--- src/rtl/quad_decoder.sv ---
// quad_decoder: quadrature A/B front end (sync, glitch filter, Gray decode); define QUAD_X4_EN for x4 stepping, otherwise x1
module quad_decoder #(
  parameter int P_FILT = 3,
  parameter int P_BIT  = 16
) (
  input  logic             clk,
  input  logic             resetn,
  input  logic             a_in,
  input  logic             b_in,
  input  logic             clr,
  output logic             step,
  output logic             up_dw,
  output logic [P_BIT-1:0] position,
  output logic             err,
  output logic             err_sticky
);
`ifdef QUAD_X4_EN
  localparam logic X4 = 1'b1;
`else
  localparam logic X4 = 1'b0;
`endif
  localparam logic [8:0]       PRIME_LEN = 9'(P_FILT + 2);
  localparam logic [7:0]       FILT_LAST = 8'(P_FILT - 1);
  localparam logic [P_BIT-1:0] ONE       = 1;
  logic [1:0]       a_sync_q, b_sync_q;
  logic [7:0]       a_cnt_q, a_cnt_d, b_cnt_q, b_cnt_d;
  logic             a_f_q, a_f_d, b_f_q, b_f_d;
  logic [8:0]       prime_cnt_q, prime_cnt_d;
  logic [1:0]       prev_q, prev_d, cur;
  logic             primed, is_up, is_dn, is_bad, cnt_en;
  logic             step_q, step_d, up_dw_q, up_dw_d, err_q, err_d, err_sticky_q, err_sticky_d;
  logic [P_BIT-1:0] pos_q, pos_d;
  // filter, priming and Gray decode next-state
  always_comb begin
    primed       = prime_cnt_q == PRIME_LEN;
    prime_cnt_d  = primed ? prime_cnt_q : prime_cnt_q + 9'd1;
    a_cnt_d      = (!primed || a_sync_q[1] == a_f_q || a_cnt_q == FILT_LAST) ? 8'd0 : a_cnt_q + 8'd1;
    b_cnt_d      = (!primed || b_sync_q[1] == b_f_q || b_cnt_q == FILT_LAST) ? 8'd0 : b_cnt_q + 8'd1;
    a_f_d        = (!primed || a_cnt_q == FILT_LAST) ? a_sync_q[1] : a_f_q;
    b_f_d        = (!primed || b_cnt_q == FILT_LAST) ? b_sync_q[1] : b_f_q;
    cur          = {a_f_q, b_f_q};
    is_up        = cur == {~prev_q[0], prev_q[1]};
    is_dn        = cur == {prev_q[0], ~prev_q[1]};
    is_bad       = cur == ~prev_q;
    cnt_en       = (is_up || is_dn) && (X4 || cur == 2'b00);
    prev_d       = primed ? cur : {a_sync_q[1], b_sync_q[1]};
    step_d       = primed && cnt_en;
    up_dw_d      = (primed && (is_up || is_dn)) ? is_up : up_dw_q;
    err_d        = primed && is_bad;
    err_sticky_d = err_d || (err_sticky_q && !clr);
    pos_d        = clr ? '0 : step_d ? (is_up ? pos_q + ONE : pos_q - ONE) : pos_q;
  end
  // state registers with synchronous active-low reset
  always_ff @(posedge clk) begin
    if (!resetn) begin
      a_sync_q     <= '0;
      b_sync_q     <= '0;
      a_cnt_q      <= '0;
      b_cnt_q      <= '0;
      a_f_q        <= 1'b0;
      b_f_q        <= 1'b0;
      prime_cnt_q  <= '0;
      prev_q       <= '0;
      step_q       <= 1'b0;
      up_dw_q      <= 1'b1;
      err_q        <= 1'b0;
      err_sticky_q <= 1'b0;
      pos_q        <= '0;
    end else begin
      a_sync_q     <= {a_sync_q[0], a_in};
      b_sync_q     <= {b_sync_q[0], b_in};
      a_cnt_q      <= a_cnt_d;
      b_cnt_q      <= b_cnt_d;
      a_f_q        <= a_f_d;
      b_f_q        <= b_f_d;
      prime_cnt_q  <= prime_cnt_d;
      prev_q       <= prev_d;
      step_q       <= step_d;
      up_dw_q      <= up_dw_d;
      err_q        <= err_d;
      err_sticky_q <= err_sticky_d;
      pos_q        <= pos_d;
    end
  end
  assign step       = step_q;
  assign up_dw      = up_dw_q;
  assign err        = err_q;
  assign err_sticky = err_sticky_q;
  assign position   = pos_q;
endmodule

--- config.mk ---
export PLATFORM = ihp-sg13g2
export DESIGN_NAME = quad_decoder
export DESIGN_NICKNAME = d
export VERILOG_FILES = /design/src/rtl/quad_decoder.sv
export SDC_FILE = /design/constraint.sdc
export NUM_CORES = 1
export LEC_CHECK = 0
export BUFFER_PORTS_ARGS = -buffer_cell sg13g2_buf_2
export CORE_MARGIN = 30
export CORE_UTILIZATION = 52
export CTS_BUF_LIST = sg13g2_buf_2
export DETAILED_ROUTE_END_ITERATION = 8
export GPL_TIMING_DRIVEN = 0
export PLACE_DENSITY_LB_ADDON = 0.1
export SLEW_MARGIN = 10
export SYNTH_ARGS = -nofsm -noshare
export SYNTH_HDL_FRONTEND = slang
export SYNTH_SLANG_ARGS = --single-unit
--- constraint.sdc ---
create_clock -name clk -period 2.49 [get_ports clk]
set_clock_uncertainty 0.1 [all_clocks]
set_input_delay 0.1245 -clock clk [delete_from_list [all_inputs] [get_ports clk]]
set_output_delay 0.1245 -clock clk [all_outputs]
set_load 0.02 [all_outputs]
Word level (Yosys, flattened, before mapping)
Index checks and enable logic that the tools add are counted.
{ "word_totals": {"ff_bits": 53, "latchBits": 0, "mem_bits_rw": 0, "rom_bits": 0, "input_bits": 5, "output_inout_bits": 20, "elab_cells": 51, "n_memories": 0} }
{ "op_classes": {"add_sub_neg": 5, "mul": 0, "div_mod_pow": 0, "order_cmp": 0, "eq_ne": 8, "n_shift": 0, "n_mux": 2, "n_bitwise": 4, "reduce_logical": 19} }
{ "op_table": {"columns": ["operator", "count"], "rows": [
  ["16-bit by 1-bit adder with 16-bit output (second input constant)", 1],
  ["8-bit by 1-bit adder with 8-bit output (second input constant)", 2],
  ["8-bit by 2-bit equality test with 1-bit output (second input constant)", 2],
  ["16-bit two-way mux", 1],
  ["16-bit by 1-bit subtractor with 16-bit output (second input constant)", 1],
  ["9-bit by 1-bit adder with 9-bit output (second input constant)", 1],
  ["9-bit by 3-bit equality test with 1-bit output (second input constant)", 1],
  ["1-bit logical OR", 8],
  ["2-bit equality test", 3],
  ["2-bit OR reduction", 3],
  ["1-bit logical AND", 5],
  ["1-bit NOT", 3],
  ["1-bit equality test", 2],
  ["1-bit zero test", 2],
  ["2-bit zero test", 1],
  ["2-bit two-way mux", 1],
  ["2-bit NOT", 1]
]} }

Logic depth before layout (Yosys ltp)
Gate-level depths: netlist (run 1).
{ "depth": {"ltp_word": 5, "depth_mapped": 8, "mapped_depth_nobuf": 5} }

Worst setup path before layout (run 1)
Ideal clock, no wire load.
{ "synth_timing": {"path_kind": "reg-to-reg", "startpoint": "register pos_q[5], in the netlist position[5]", "endpoint": "register pos_q[15], in the netlist position[15]", "setup_time_ns": 0.122, "t_arrival_ns": 1.116, "required_time_ns": 2.268, "setup_slack_ns": 1.152, "stages_incl_launch_ff": 6, "synth_period_minus_slack_ns": 1.338, "cell_sequence": "dfrbpq_1 -> nand4_1 -> or4_1 -> or4_1 -> o21ai_1 -> mux2_1"} }
{ "synth_via": {"elab_chain_cells": 2, "word_cells_on_any_way": 3} }
{ "synth_rtl": {"columns": ["element", "line_no", "text"], "rows": [
  ["start: declaration", "32", "logic [P_BIT-1:0] pos_q, pos_d;"],
  ["start signal: assignment", "82", "pos_q <= pos_d;"],
  ["16-bit by 1-bit subtractor with 16-bit output or 16-bit by 1-bit adder with 16-bit output (tied branches)", "51", "pos_d = clr ? '0 : step_d ? (is_up ? pos_q + ONE : pos_q - ONE) : pos_q;"],
  ["16-bit two-way mux (*)", "51", null]
]} }
Every way passes the cells marked *; elsewhere a longest branch is shown, timed or not.
A chain may end at the register's enable or synchronous reset.

Final worst setup path (run 1)
{ "layout_timing": {"startpoint": "register prime_cnt_q[1]", "endpoint": "register pos_q[5], in the netlist position[5]"} }
{ "layout_via": {"elab_chain_cells": 2} }
{ "layout_rtl": {"columns": ["element", "line_no", "text"], "rows": [
  ["start: declaration", "28", "logic [8:0] prime_cnt_q, prime_cnt_d;"],
  ["start signal: assignment", "76", "prime_cnt_q <= prime_cnt_d;"],
  ["9-bit by 3-bit equality test with 1-bit output", "35", "primed = prime_cnt_q == PRIME_LEN;"],
  ["1-bit logical AND", "47", "step_d = primed && cnt_en;"]
]} }
No other way between the ends.

==> flow_summary_export.csv, run 1 <==
group,metric,value,unit
run_status,status,"finished clean",
clock_tree,clkLatencyLatePin,0.27,ns
global_route,grt_max_degree,9,
timing,worstMarginPinSlew,0.333,ns
drt,drt-metal2-wl,4.49,mm
drt,ant_nets,0,
die,dieArea,25900,µm²
clock_tree,cts.repair.resized,0,
power_and_ir_drop,switching_share,14.8,%
worst_setup_path,cp_slowest_cell,"dfrbpq_1",
finish,seqCellArea,2600,µm²
timing,slew_headroom,86.7,%
worst_setup_path,crit_path_max_incr_delay,0.24,ns
synthesis,postSynthCellCount,311,
global_route,antenna_found_initial,0,
worst_setup_path,path_common_cell,"or4_1",
die,tapCellCount,0,
clock_tree,clkSinkCount,53,
clock_tree,cts_tree,"done",
place,gp_congestion,0.501,
power_and_ir_drop,cellLeakagePower,261,nW
power_and_ir_drop,internal_power,1.25,mW
die,ios,25,
die,rows,26,
timing,period_minus_slack,1.62,ns
timing,rsz0062_at_grt,"no",
die,fp.dieW,161,µm
power_and_ir_drop,switchingPower,216,µW
timing,drv_fanout,0,
worst_setup_path,crit_buf_inv,4,
power_and_ir_drop,seqPwrFrac,78.8,%
global_route,grt_pass1_wl,13.8,mm
global_route,grt_pass1_vias,2308,
drt,drtPass1Iterations,4,
timing,hold_viol,0,
job,drv_cap,0,
power_and_ir_drop,total_power,1.46,mW
worst_setup_path,criticalPathCategory,"reg -> reg",
drt,dr_wl_metal3,3.66,mm
finish,finalNetCount,415,
drt,maxUsedRoutingLayer,"Metal4",
drt,dr_wl_metal4,146,µm
power_and_ir_drop,power_density,240,nW/µm²
global_route,grt_usage,4.58,%
timing,tns,0,ns
drt,vias,2266,
power_and_ir_drop,ir_drop,0.00269,V
synthesis,netlist_area,5290,µm²
finish,fill_cells,517,
worst_setup_path,crit_path_cell_trace,"nand2b_1 -> or4_1 -> buf_2 -> or2_1 -> buf_4 -> buf_8 -> buf_1 -> or4_1 -> o21ai_1",
global_route,overflow,0,
die,start_util,53.6,%
timing,max_freq,618,MHz
place,dp_hpwl,6.39,mm
synthesis,synth_warnings,1,
worst_setup_path,critical_path_required,2.54,ns
worst_setup_path,crit_path_max_fanout,8,
timing,setup_violations,0,
drt,initialDrtViolationCount,170,
clock_tree,root_buffer,"buf_2",
drt,drt-total-wl,8.30,mm
timing,timing.final.crit_share,65.0,%
drt,wire_per_inst,20.2,µm
timing,finalMaxSlewViolations,0,
drt,drcViolationCount,0,
synthesis,synth.avg_cell_area,17.0,µm²
worst_setup_path,cp-end-kind,"register",
synthesis,ys_seq_area_share,49.1,%
finish,final_cell_mix,"dfrbpq_1, tiehi, nor2_1",
clock_tree,clk_path_buf_depth,2,
clock_tree,cts_buffers,9,
power_and_ir_drop,combPwrFrac,4.3,%
place,port_buffers,24,
die,core_area,9860,µm²
clock_tree,htreeDepth,3,
power_and_ir_drop,clkPwrFrac,16.9,%
worst_setup_path,start_kind,"register",
clock_tree,cts.clk_slew.worst_paths,0.08,ns
worst_setup_path,crit_family,"simple AND/OR/NAND/NOR gates",
finish,drive_gt1_share,11.7,%
drt,vias_per_cell,5.51,
worst_setup_path,arrival,1.67,ns
synthesis,ys_seq_elements,53,
synthesis,synth_cell_types,31,
finish,n_antenna_cell,0,
synthesis,synth_ff_type,"dfrbpq_1",
die,die_h,161,µm
min_path,min_path_type,"in -> reg",
finish,multiInputGateArea,2440,µm²
finish,areaGrowthSynthToFinish,15.3,%
[cells by family (layout without fill, tap and decap cells)]
family,after synthesis,after routing,synth area share [%]
buf+inv,23,71,4.56
other cells,1,53,0.137
mux,11,11,3.77
xor+xnor,33,33,9.06
compound gates,32,32,6.10
simple gates,158,158,27.3
flops,53,53,49.1
[worst min-delay path, cell delays in order]
cell and delay [ns]:
buf_2 0.06, nor2_1 0.05, and2_1 0.08, mux2_1 0.10
[registers in the layout, summed over array words and instances, names as in the netlist]
name,cells
err,1
position,16
err_sticky,1
a_f_q,1
b_f_q,1
a_sync_q,2
prime_cnt_q,9
up_dw,1
a_cnt_q,8
step,1
b_sync_q,2
prev_q,2
b_cnt_q,8
[synth_stat cells, types with 7 or more instances]
cell type,instances,area (µm²)
dfrbpq_1,53,2600
nor2_1,50,363
nand3_1,15,136
xor2_1,16,232
mux2_1,11,200
xnor2_1,17,247
inv_1,10,54.4
nand4_1,11,120
nor4_1,10,109
and2_1,16,145
or3_1,7,88.9
a21oi_1,15,136
nand2_1,24,174
o21ai_1,8,72.6
[power by group through the flow]
| stage | registers [mW] | logic (mW) | clock network (mW) |
|---|---|---|---|
| floorplan | 1.18 | 0.0443 | 0 |
| finish | 1.15 | 0.0629 | 0.247 |
| global placement | 1.18 | 0.0553 | 0 |
| global route | 1.15 | 0.0714 | 0.292 |
| detailed placement | 1.18 | 0.0587 | 0 |
| CTS | 1.15 | 0.0618 | 0.266 |
[per-layer routing]
metal | vias up | global-route usage [%]
Metal1 | 1254 | -
Metal5 | - | 0
Metal3 | 31 | 7.21
Metal2 | 981 | 11.6
Metal4 | 0 | 0
[path summary, 6_finish.rpt]
| path | from | to | slack [ns] | depth (start not counted) |
|---|---|---|---|---|
| min reg2reg | a_sync_q[0] | a_sync_q[1] | 0.17 | 1 |
| min | clr | position[15] | 0.07 | 4 |
| max reg2reg | prime_cnt_q[1] | position[5] | 0.87 | 9 |
| max | prime_cnt_q[1] | position[5] | 0.87 | 9 |
[final cells by class]
type | count | area share (%)
plain buffers | 13 | 3.07
repair buffers | 36 | 5.45
inverters | 10 | 0.893
clock inverters | 3 | 0.268
clock buffers | 9 | 1.34
multi-input cells | 234 | 40.1
tie cells | 53 | 6.31
flip-flops and latches | 53 | 42.6
[stage by stage]
step | worst slack (ns) | std cells | hold WS, ns | instance area (µm²) | util (%)
6_report | 0.871 | 411 | 0.0671 | 6100 | 61.8
5_1_grt | 0.788 | 411 | 0.0403 | 6100 | 61.8
4_1_cts | 0.878 | 411 | 0.0452 | 6100 | 61.8
3_5_place_dp | 0.891 | 396 | 0.152 | 5950 | 60.3
3_3_place_gp | 0.977 | 387 | 0.151 | 5880 | 59.7
2_1_floorplan | 1.15 | 363 | 0.116 | 5670 | -
[repair_timing]
action                    in CTS  in global routing
hold buffers                   3                  0
hold endpoints to repair       4                  0
setup buffers                  0                  0
No activity file was read; power rests on OpenSTA's default activity.
==> run 2, diff against run 1 <==
==> constraint.sdc (replaced) <==
create_clock -name clk -period 1.4 [get_ports clk]
set_clock_uncertainty 0.1 [all_clocks]
set_input_delay 0.07 -clock clk [delete_from_list [all_inputs] [get_ports clk]]
set_output_delay 0.07 -clock clk [all_outputs]
set_load 0.02 [all_outputs]
==> run 2 against run 1 <==
Net effect:
- the flow now finishes with violations (negative setup slack)
- fmax is 13% higher
- power rose by 80%
- clock power rose by 81%
- non-clock buffer count grew 37
- setup slack worse by 0.90 ns
- sequential share of layout area shrank 2.7 points
- design area is 7.8% higher
- critical path type unchanged
- critical endpoint is now position[13]
- largest cell class unchanged
==> flow_summary_export.csv, run 2 (synthesized netlist as in run 1, its figures left out) <==
group,metric,value,unit
run_status,status,"finished, violations left",
run_status,failed_checks,"negative setup slack",
global_route,overflow,0,
global_route,use_metal2,12.3,%
min_path,hold_path_end,"a_sync_q[1]",
drt,drcViolationCount,0,
place,port_buffers,24,
drt,vias_per_cell,5.50,
timing,period_minus_slack,1.43,ns
power_and_ir_drop,internal_power,2.24,mW
timing,hold_viol,0,
worst_setup_path,critical_path_required,1.47,ns
power_and_ir_drop,clkPwrFrac,16.9,%
finish,areaGrowthSynthToFinish,24.3,%
die,tapCellCount,0,
drt,initialDrtViolationCount,153,
global_route,grt_pass1_vias,2380,
place,dp_hpwl,6.39,mm
global_route,grt_max_degree,9,
timing,setup_violations,1,
timing,timing.final.crit_share,102,%
place,gp_congestion,0.501,
global_route,grt_use_metal4,0,%
die,ios,25,
clock_tree,cts_tree,"done",
timing,setup_slack,-0.0280,ns
timing,max_freq,700,MHz
die,rows,26,
worst_setup_path,r2r_cells,7,
min_path,min_path_cells,1,
clock_tree,root_buffer,"buf_2",
drt,ant_nets,0,
timing,drv_fanout,0,
timing,slew_headroom,89.7,%
timing,worstMarginPinSlew,0.258,ns
clock_tree,clkSinkCount,53,
min_path,min_path_type,"reg -> reg",
power_and_ir_drop,switchingPower,401,µW
finish,fin_util,66.7,%
finish,n_antenna_cell,0,
die,start_util,53.6,%
finish,fill_cells,462,
die,dieArea,25900,µm²
die,die_h,161,µm
finish,multiInputGateArea,2520,µm²
finish,seqCellArea,2620,µm²
finish,final_common_cell,"tiehi",
worst_setup_path,start_kind,"register",
worst_setup_path,r2r_end,"position[13]",
clock_tree,clkLatencyLatePin,0.27,ns
power_and_ir_drop,power_density,402,nW/µm²
drt,vias,2463,
worst_setup_path,cp-end-kind,"register",
finish,final_cell_mix,"tiehi, nor2_1, buf_2",
timing,timing.hold.ws,0.171,ns
finish,largest_reg_flops,16,
drt,drtPass1Iterations,4,
clock_tree,clk_path_buf_depth,2,
job,drv_cap,0,
worst_setup_path,criticalPathCategory,"reg -> reg",
global_route,grt_pass1_wl,14.5,mm
timing,finalMaxSlewViolations,0,
finish,drive_gt1_share,17.9,%
worst_setup_path,setup.reg_to_reg.worst_slack,-0.03,ns
die,fp.dieW,161,µm
global_route,grt_usage,4.83,%
worst_setup_path,crit_path_max_fanout,7,
worst_setup_path,arrival,1.50,ns
power_and_ir_drop,cellLeakagePower,245,nW
drt,drt-total-wl,9.22,mm
clock_tree,cts_buffers,9,
finish,finalNetCount,452,
die,core_area,9860,µm²
global_route,grtUsagemetal3,7.51,%
drt,wire_per_inst,20.6,µm
power_and_ir_drop,ir_drop,0.00486,V
global_route,antenna_found_initial,0,
clock_tree,htreeDepth,3,
global_route,busiest_layer,"Metal2",
min_path,hold_path.startpoint,"a_sync_q[0]",
clock_tree,cts.clk_slew.worst_paths,0.08,ns
power_and_ir_drop,switching_share,15.2,%
power_and_ir_drop,combPwrFrac,5.5,%
power_and_ir_drop,seqPwrFrac,77.6,%
worst_setup_path,r2r-start,"a_f_q",
timing,rsz0062_at_grt,"yes",
[run 2: cell types whose count changed in the layout (fill, tap and decap cells not counted), sizes merged]
cell / previous run / this run
dlygate4sd3: 3 / 4
buf: 55 / 91
[run 2: final cells by class]
| cell class | instances | area share [%] |
|---|---|---|
| inverter | 10 | 0.828 |
| clock inverter | 3 | 0.248 |
| sequential | 53 | 39.9 |
| clock buffer | 9 | 1.24 |
| multi-input combinational | 234 | 38.4 |
| tie | 53 | 5.85 |
| buffer | 10 | 2.48 |
| timing repair buffer | 76 | 11.1 |
[run 2: what timing repair did]
item / 4_1_cts / 5_1_grt
gates resized for setup: 22 / 21
endpoints found under the setup margin: 26 / 33
hold buffers: 4 / 0
hold endpoints to repair: 9 / 0
setup buffers: 15 / 24
pin swaps: 10 / 19
[run 2: how the worst max path moves through the flow]
| stage | from | to | depth (start not counted) |
|---|---|---|---|
| floorplan | position[5] | position[15] | 5 |
| global route | a_f_q | position[13] | 7 |
| detailed placement | prime_cnt_q[1] | position[5] | 9 |
| finish | a_f_q | position[13] | 7 |
| CTS | a_f_q | position[13] | 7 |
| global placement | prime_cnt_q[3] | position[0] | 5 |
[run 2: metrics by stage]
stage	instance area [µm²]	setup TNS, ns	setup WS (ns)	std cells	total power [mW]
after CTS	6340	-0.00758	-0.00624	427	2.64
after global routing	6570	-0.202	-0.0869	448	2.72
after floorplan	5670	0	0.0621	363	2.17
after global placement	5880	-0.320	-0.113	387	2.19
final	6570	-0.0280	-0.0280	448	2.64
after detailed placement	5950	-1.67	-0.199	396	2.20
[run 2: power by group through the flow]
stage | clock network [mW] | logic [mW] | registers [mW]
floorplan | 0 | 0.0787 | 2.09
global placement | 0 | 0.0983 | 2.09
detailed placement | 0 | 0.104 | 2.09
CTS | 0.473 | 0.125 | 2.05
global route | 0.519 | 0.160 | 2.04
finish | 0.446 | 0.145 | 2.05
[run 2: layer usage]
metal   wire length, µm  vias to the layer above
Metal2             5060                     1067
Metal1                -                     1328
Metal4              307                        0
Metal5                0                        -
Metal3             3860                       68
[run 2: worst max-delay path: stages (launching register included)]
cell,delay [ns]
dfrbpq_2,0.22
buf_16,0.08
xor2_1,0.20
nand4_1,0.15
buf_2,0.13
or4_1,0.23
a21oi_2,0.07
mux2_1,0.16
==> run 3, diff against run 2 <==
--- a/config.mk
+++ b/config.mk
@@ -10,7 +10,6 @@
 export CORE_UTILIZATION = 52
 export CTS_BUF_LIST = sg13g2_buf_2
 export DETAILED_ROUTE_END_ITERATION = 8
-export GPL_TIMING_DRIVEN = 0
 export PLACE_DENSITY_LB_ADDON = 0.1
 export SLEW_MARGIN = 10
 export SYNTH_ARGS = -nofsm -noshare
==> constraint.sdc (replaced) <==
create_clock -name clk -period 1.5 [get_ports clk]
set_clock_uncertainty 0.1 [all_clocks]
set_input_delay 0.075 -clock clk [delete_from_list [all_inputs] [get_ports clk]]
set_output_delay 0.075 -clock clk [all_outputs]
set_load 0.02 [all_outputs]
==> run 3 against run 2 <==
Net effect:
- the flow now finishes without violations
- critical path depth shrank 2
- clock power shrank 7.0%
- flip-flop and latch count stayed put
- fmax is 1.6% lower
- sequential share of layout area rose by 3.0 points
- critical path type unchanged
==> flow_summary_export.csv, run 3 (synthesized netlist as in run 1, its figures left out) <==
group,metric,value,unit
run_status,status,"finished clean",
finish,largest_reg_flops,16,
timing,hold_viol,0,
global_route,antenna_found_initial,0,
clock_tree,root_buffer,"buf_2",
clock_tree,clkLatencyLatePin,0.28,ns
drt,drt-total-wl,8.27,mm
power_and_ir_drop,ir_drop,0.00467,V
min_path,min_path_type,"reg -> reg",
die,fp.dieW,161,µm
global_route,grt_max_degree,9,
power_and_ir_drop,switchingPower,361,µW
clock_tree,cts_tree,"done",
place,port_buffers,24,
power_and_ir_drop,clkPwrFrac,17.1,%
power_and_ir_drop,internal_power,2.06,mW
die,tapCellCount,0,
drt,ant_nets,0,
worst_setup_path,arrival,1.51,ns
clock_tree,cts.clk_slew.worst_paths,0.08,ns
timing,worstMarginPinSlew,0.350,ns
worst_setup_path,cp-end-kind,"register",
drt,wire_per_inst,19.8,µm
finish,areaGrowthSynthToFinish,14.5,%
die,start_util,53.6,%
power_and_ir_drop,cellLeakagePower,260,nW
drt,dr_wl_metal3,3.53,mm
power_and_ir_drop,power_density,401,nW/µm²
clock_tree,postCtsSetupRepairBufs,0,
timing,drv_fanout,0,
timing,setup_violations,0,
power_and_ir_drop,total_power,2.43,mW
drt,vias_per_cell,5.44,
worst_setup_path,start_kind,"register",
finish,finalNetCount,421,
place,dp_hpwl,6.43,mm
global_route,grt_usage,4.53,%
die,core_area,9860,µm²
worst_setup_path,crit_path_max_fanout,6,
clock_tree,cts_buffers,9,
timing,tns,0,ns
die,die_h,161,µm
global_route,overflow,0,
power_and_ir_drop,seqPwrFrac,78.8,%
place,gp_congestion,0.495,
power_and_ir_drop,switching_share,14.9,%
clock_tree,htreeDepth,3,
global_route,grt_pass1_vias,2329,
die,rows,26,
drt,drtPass1Iterations,4,
finish,drive_gt1_share,9.35,%
drt,drcViolationCount,0,
power_and_ir_drop,combPwrFrac,4.1,%
timing,slew_headroom,86.1,%
finish,final_cell_mix,"dfrbpq_1, tiehi, nor2_1",
die,dieArea,25900,µm²
timing,period_minus_slack,1.45,ns
timing,max_freq,689,MHz
drt,vias,2268,
drt,drt-metal2-wl,4.59,mm
worst_setup_path,criticalPathCategory,"reg -> reg",
finish,n_antenna_cell,0,
timing,finalMaxSlewViolations,0,
worst_setup_path,critical_path_required,1.56,ns
clock_tree,clk_path_buf_depth,2,
clock_tree,cts.repair.resized,0,
job,drv_cap,0,
clock_tree,clkSinkCount,53,
timing,timing.final.crit_share,96.8,%
die,ios,25,
timing,rsz0062_at_grt,"no",
global_route,grt_pass1_wl,13.6,mm
drt,dr_wl_metal4,146,µm
drt,initialDrtViolationCount,119,
run 3: cell types whose count changed in the layout (fill, tap and decap cells not counted), sizes merged:
cell	previous run	this run
buf	91	60
run 3: per-layer routing:
metal	GRT usage, %	vias to the layer above	part of all wire, %
Metal1	-	1267	-
Metal3	7.07	39	43
Metal4	0	0	1.8
Metal5	0	-	0
Metal2	11.6	962	56
run 3: area by class of cell:
cell class / instances / area (µm²)
Fill cell: 525 / 3800
Sequential cell: 53 / 2600
Multi-Input combinational cell: 234 / 2440
Timing Repair Buffer: 55 / 479
Tie cell: 53 / 385
Clock buffer: 9 / 81.6
Inverter: 10 / 54.4
Clock inverter: 3 / 16.3
run 3: path summary, 6_finish.rpt:
kind                     from           end  slack (ns)  cells past startpoint
hold reg to reg   a_sync_q[0]   a_sync_q[1]        0.17                      1
hold / removal    a_sync_q[0]   a_sync_q[1]        0.17                      1
setup reg to reg        a_f_q  position[13]        0.05                      5
setup / recovery        a_f_q  position[13]        0.05                      5
run 3: worst max-delay path: stages, from the launching register on:
cell and delay [ns]:
dfrbpq_1 0.28, xor2_1 0.19, nand4_1 0.26, or4_1 0.27, a21oi_2 0.08, mux2_1 0.16
run 3: power groups by stage:
stage	Clock [mW]	Sequential (mW)	Combinational, mW
CTS	0.437	1.91	0.0980
finish	0.415	1.91	0.100
global route	0.486	1.90	0.113
floorplan	0	1.95	0.0734
detailed placement	0	1.95	0.0914
global placement	0	1.95	0.0902
run 3: timing repair:
item,in CTS,in global routing
hold endpoints to repair,7,0
hold buffers,4,0
endpoints found under the setup margin,0,6
run 3: per-stage QoR:
step / hold slack, ns / instance area, µm² / setup WS (ns) / utilization [%] / cells
floorplan: 0.0663 / 5670 / 0.162 / - / 363
global placement: 0.131 / 5890 / 0.100 / 59.8 / 401
detailed placement: 0.132 / 5890 / 0.0830 / 59.8 / 401
CTS: 0.179 / 6060 / 0.0639 / 61.4 / 417
global route: 0.184 / 6060 / 0.000659 / 61.4 / 417
finish: 0.172 / 6060 / 0.0482 / 61.4 / 417
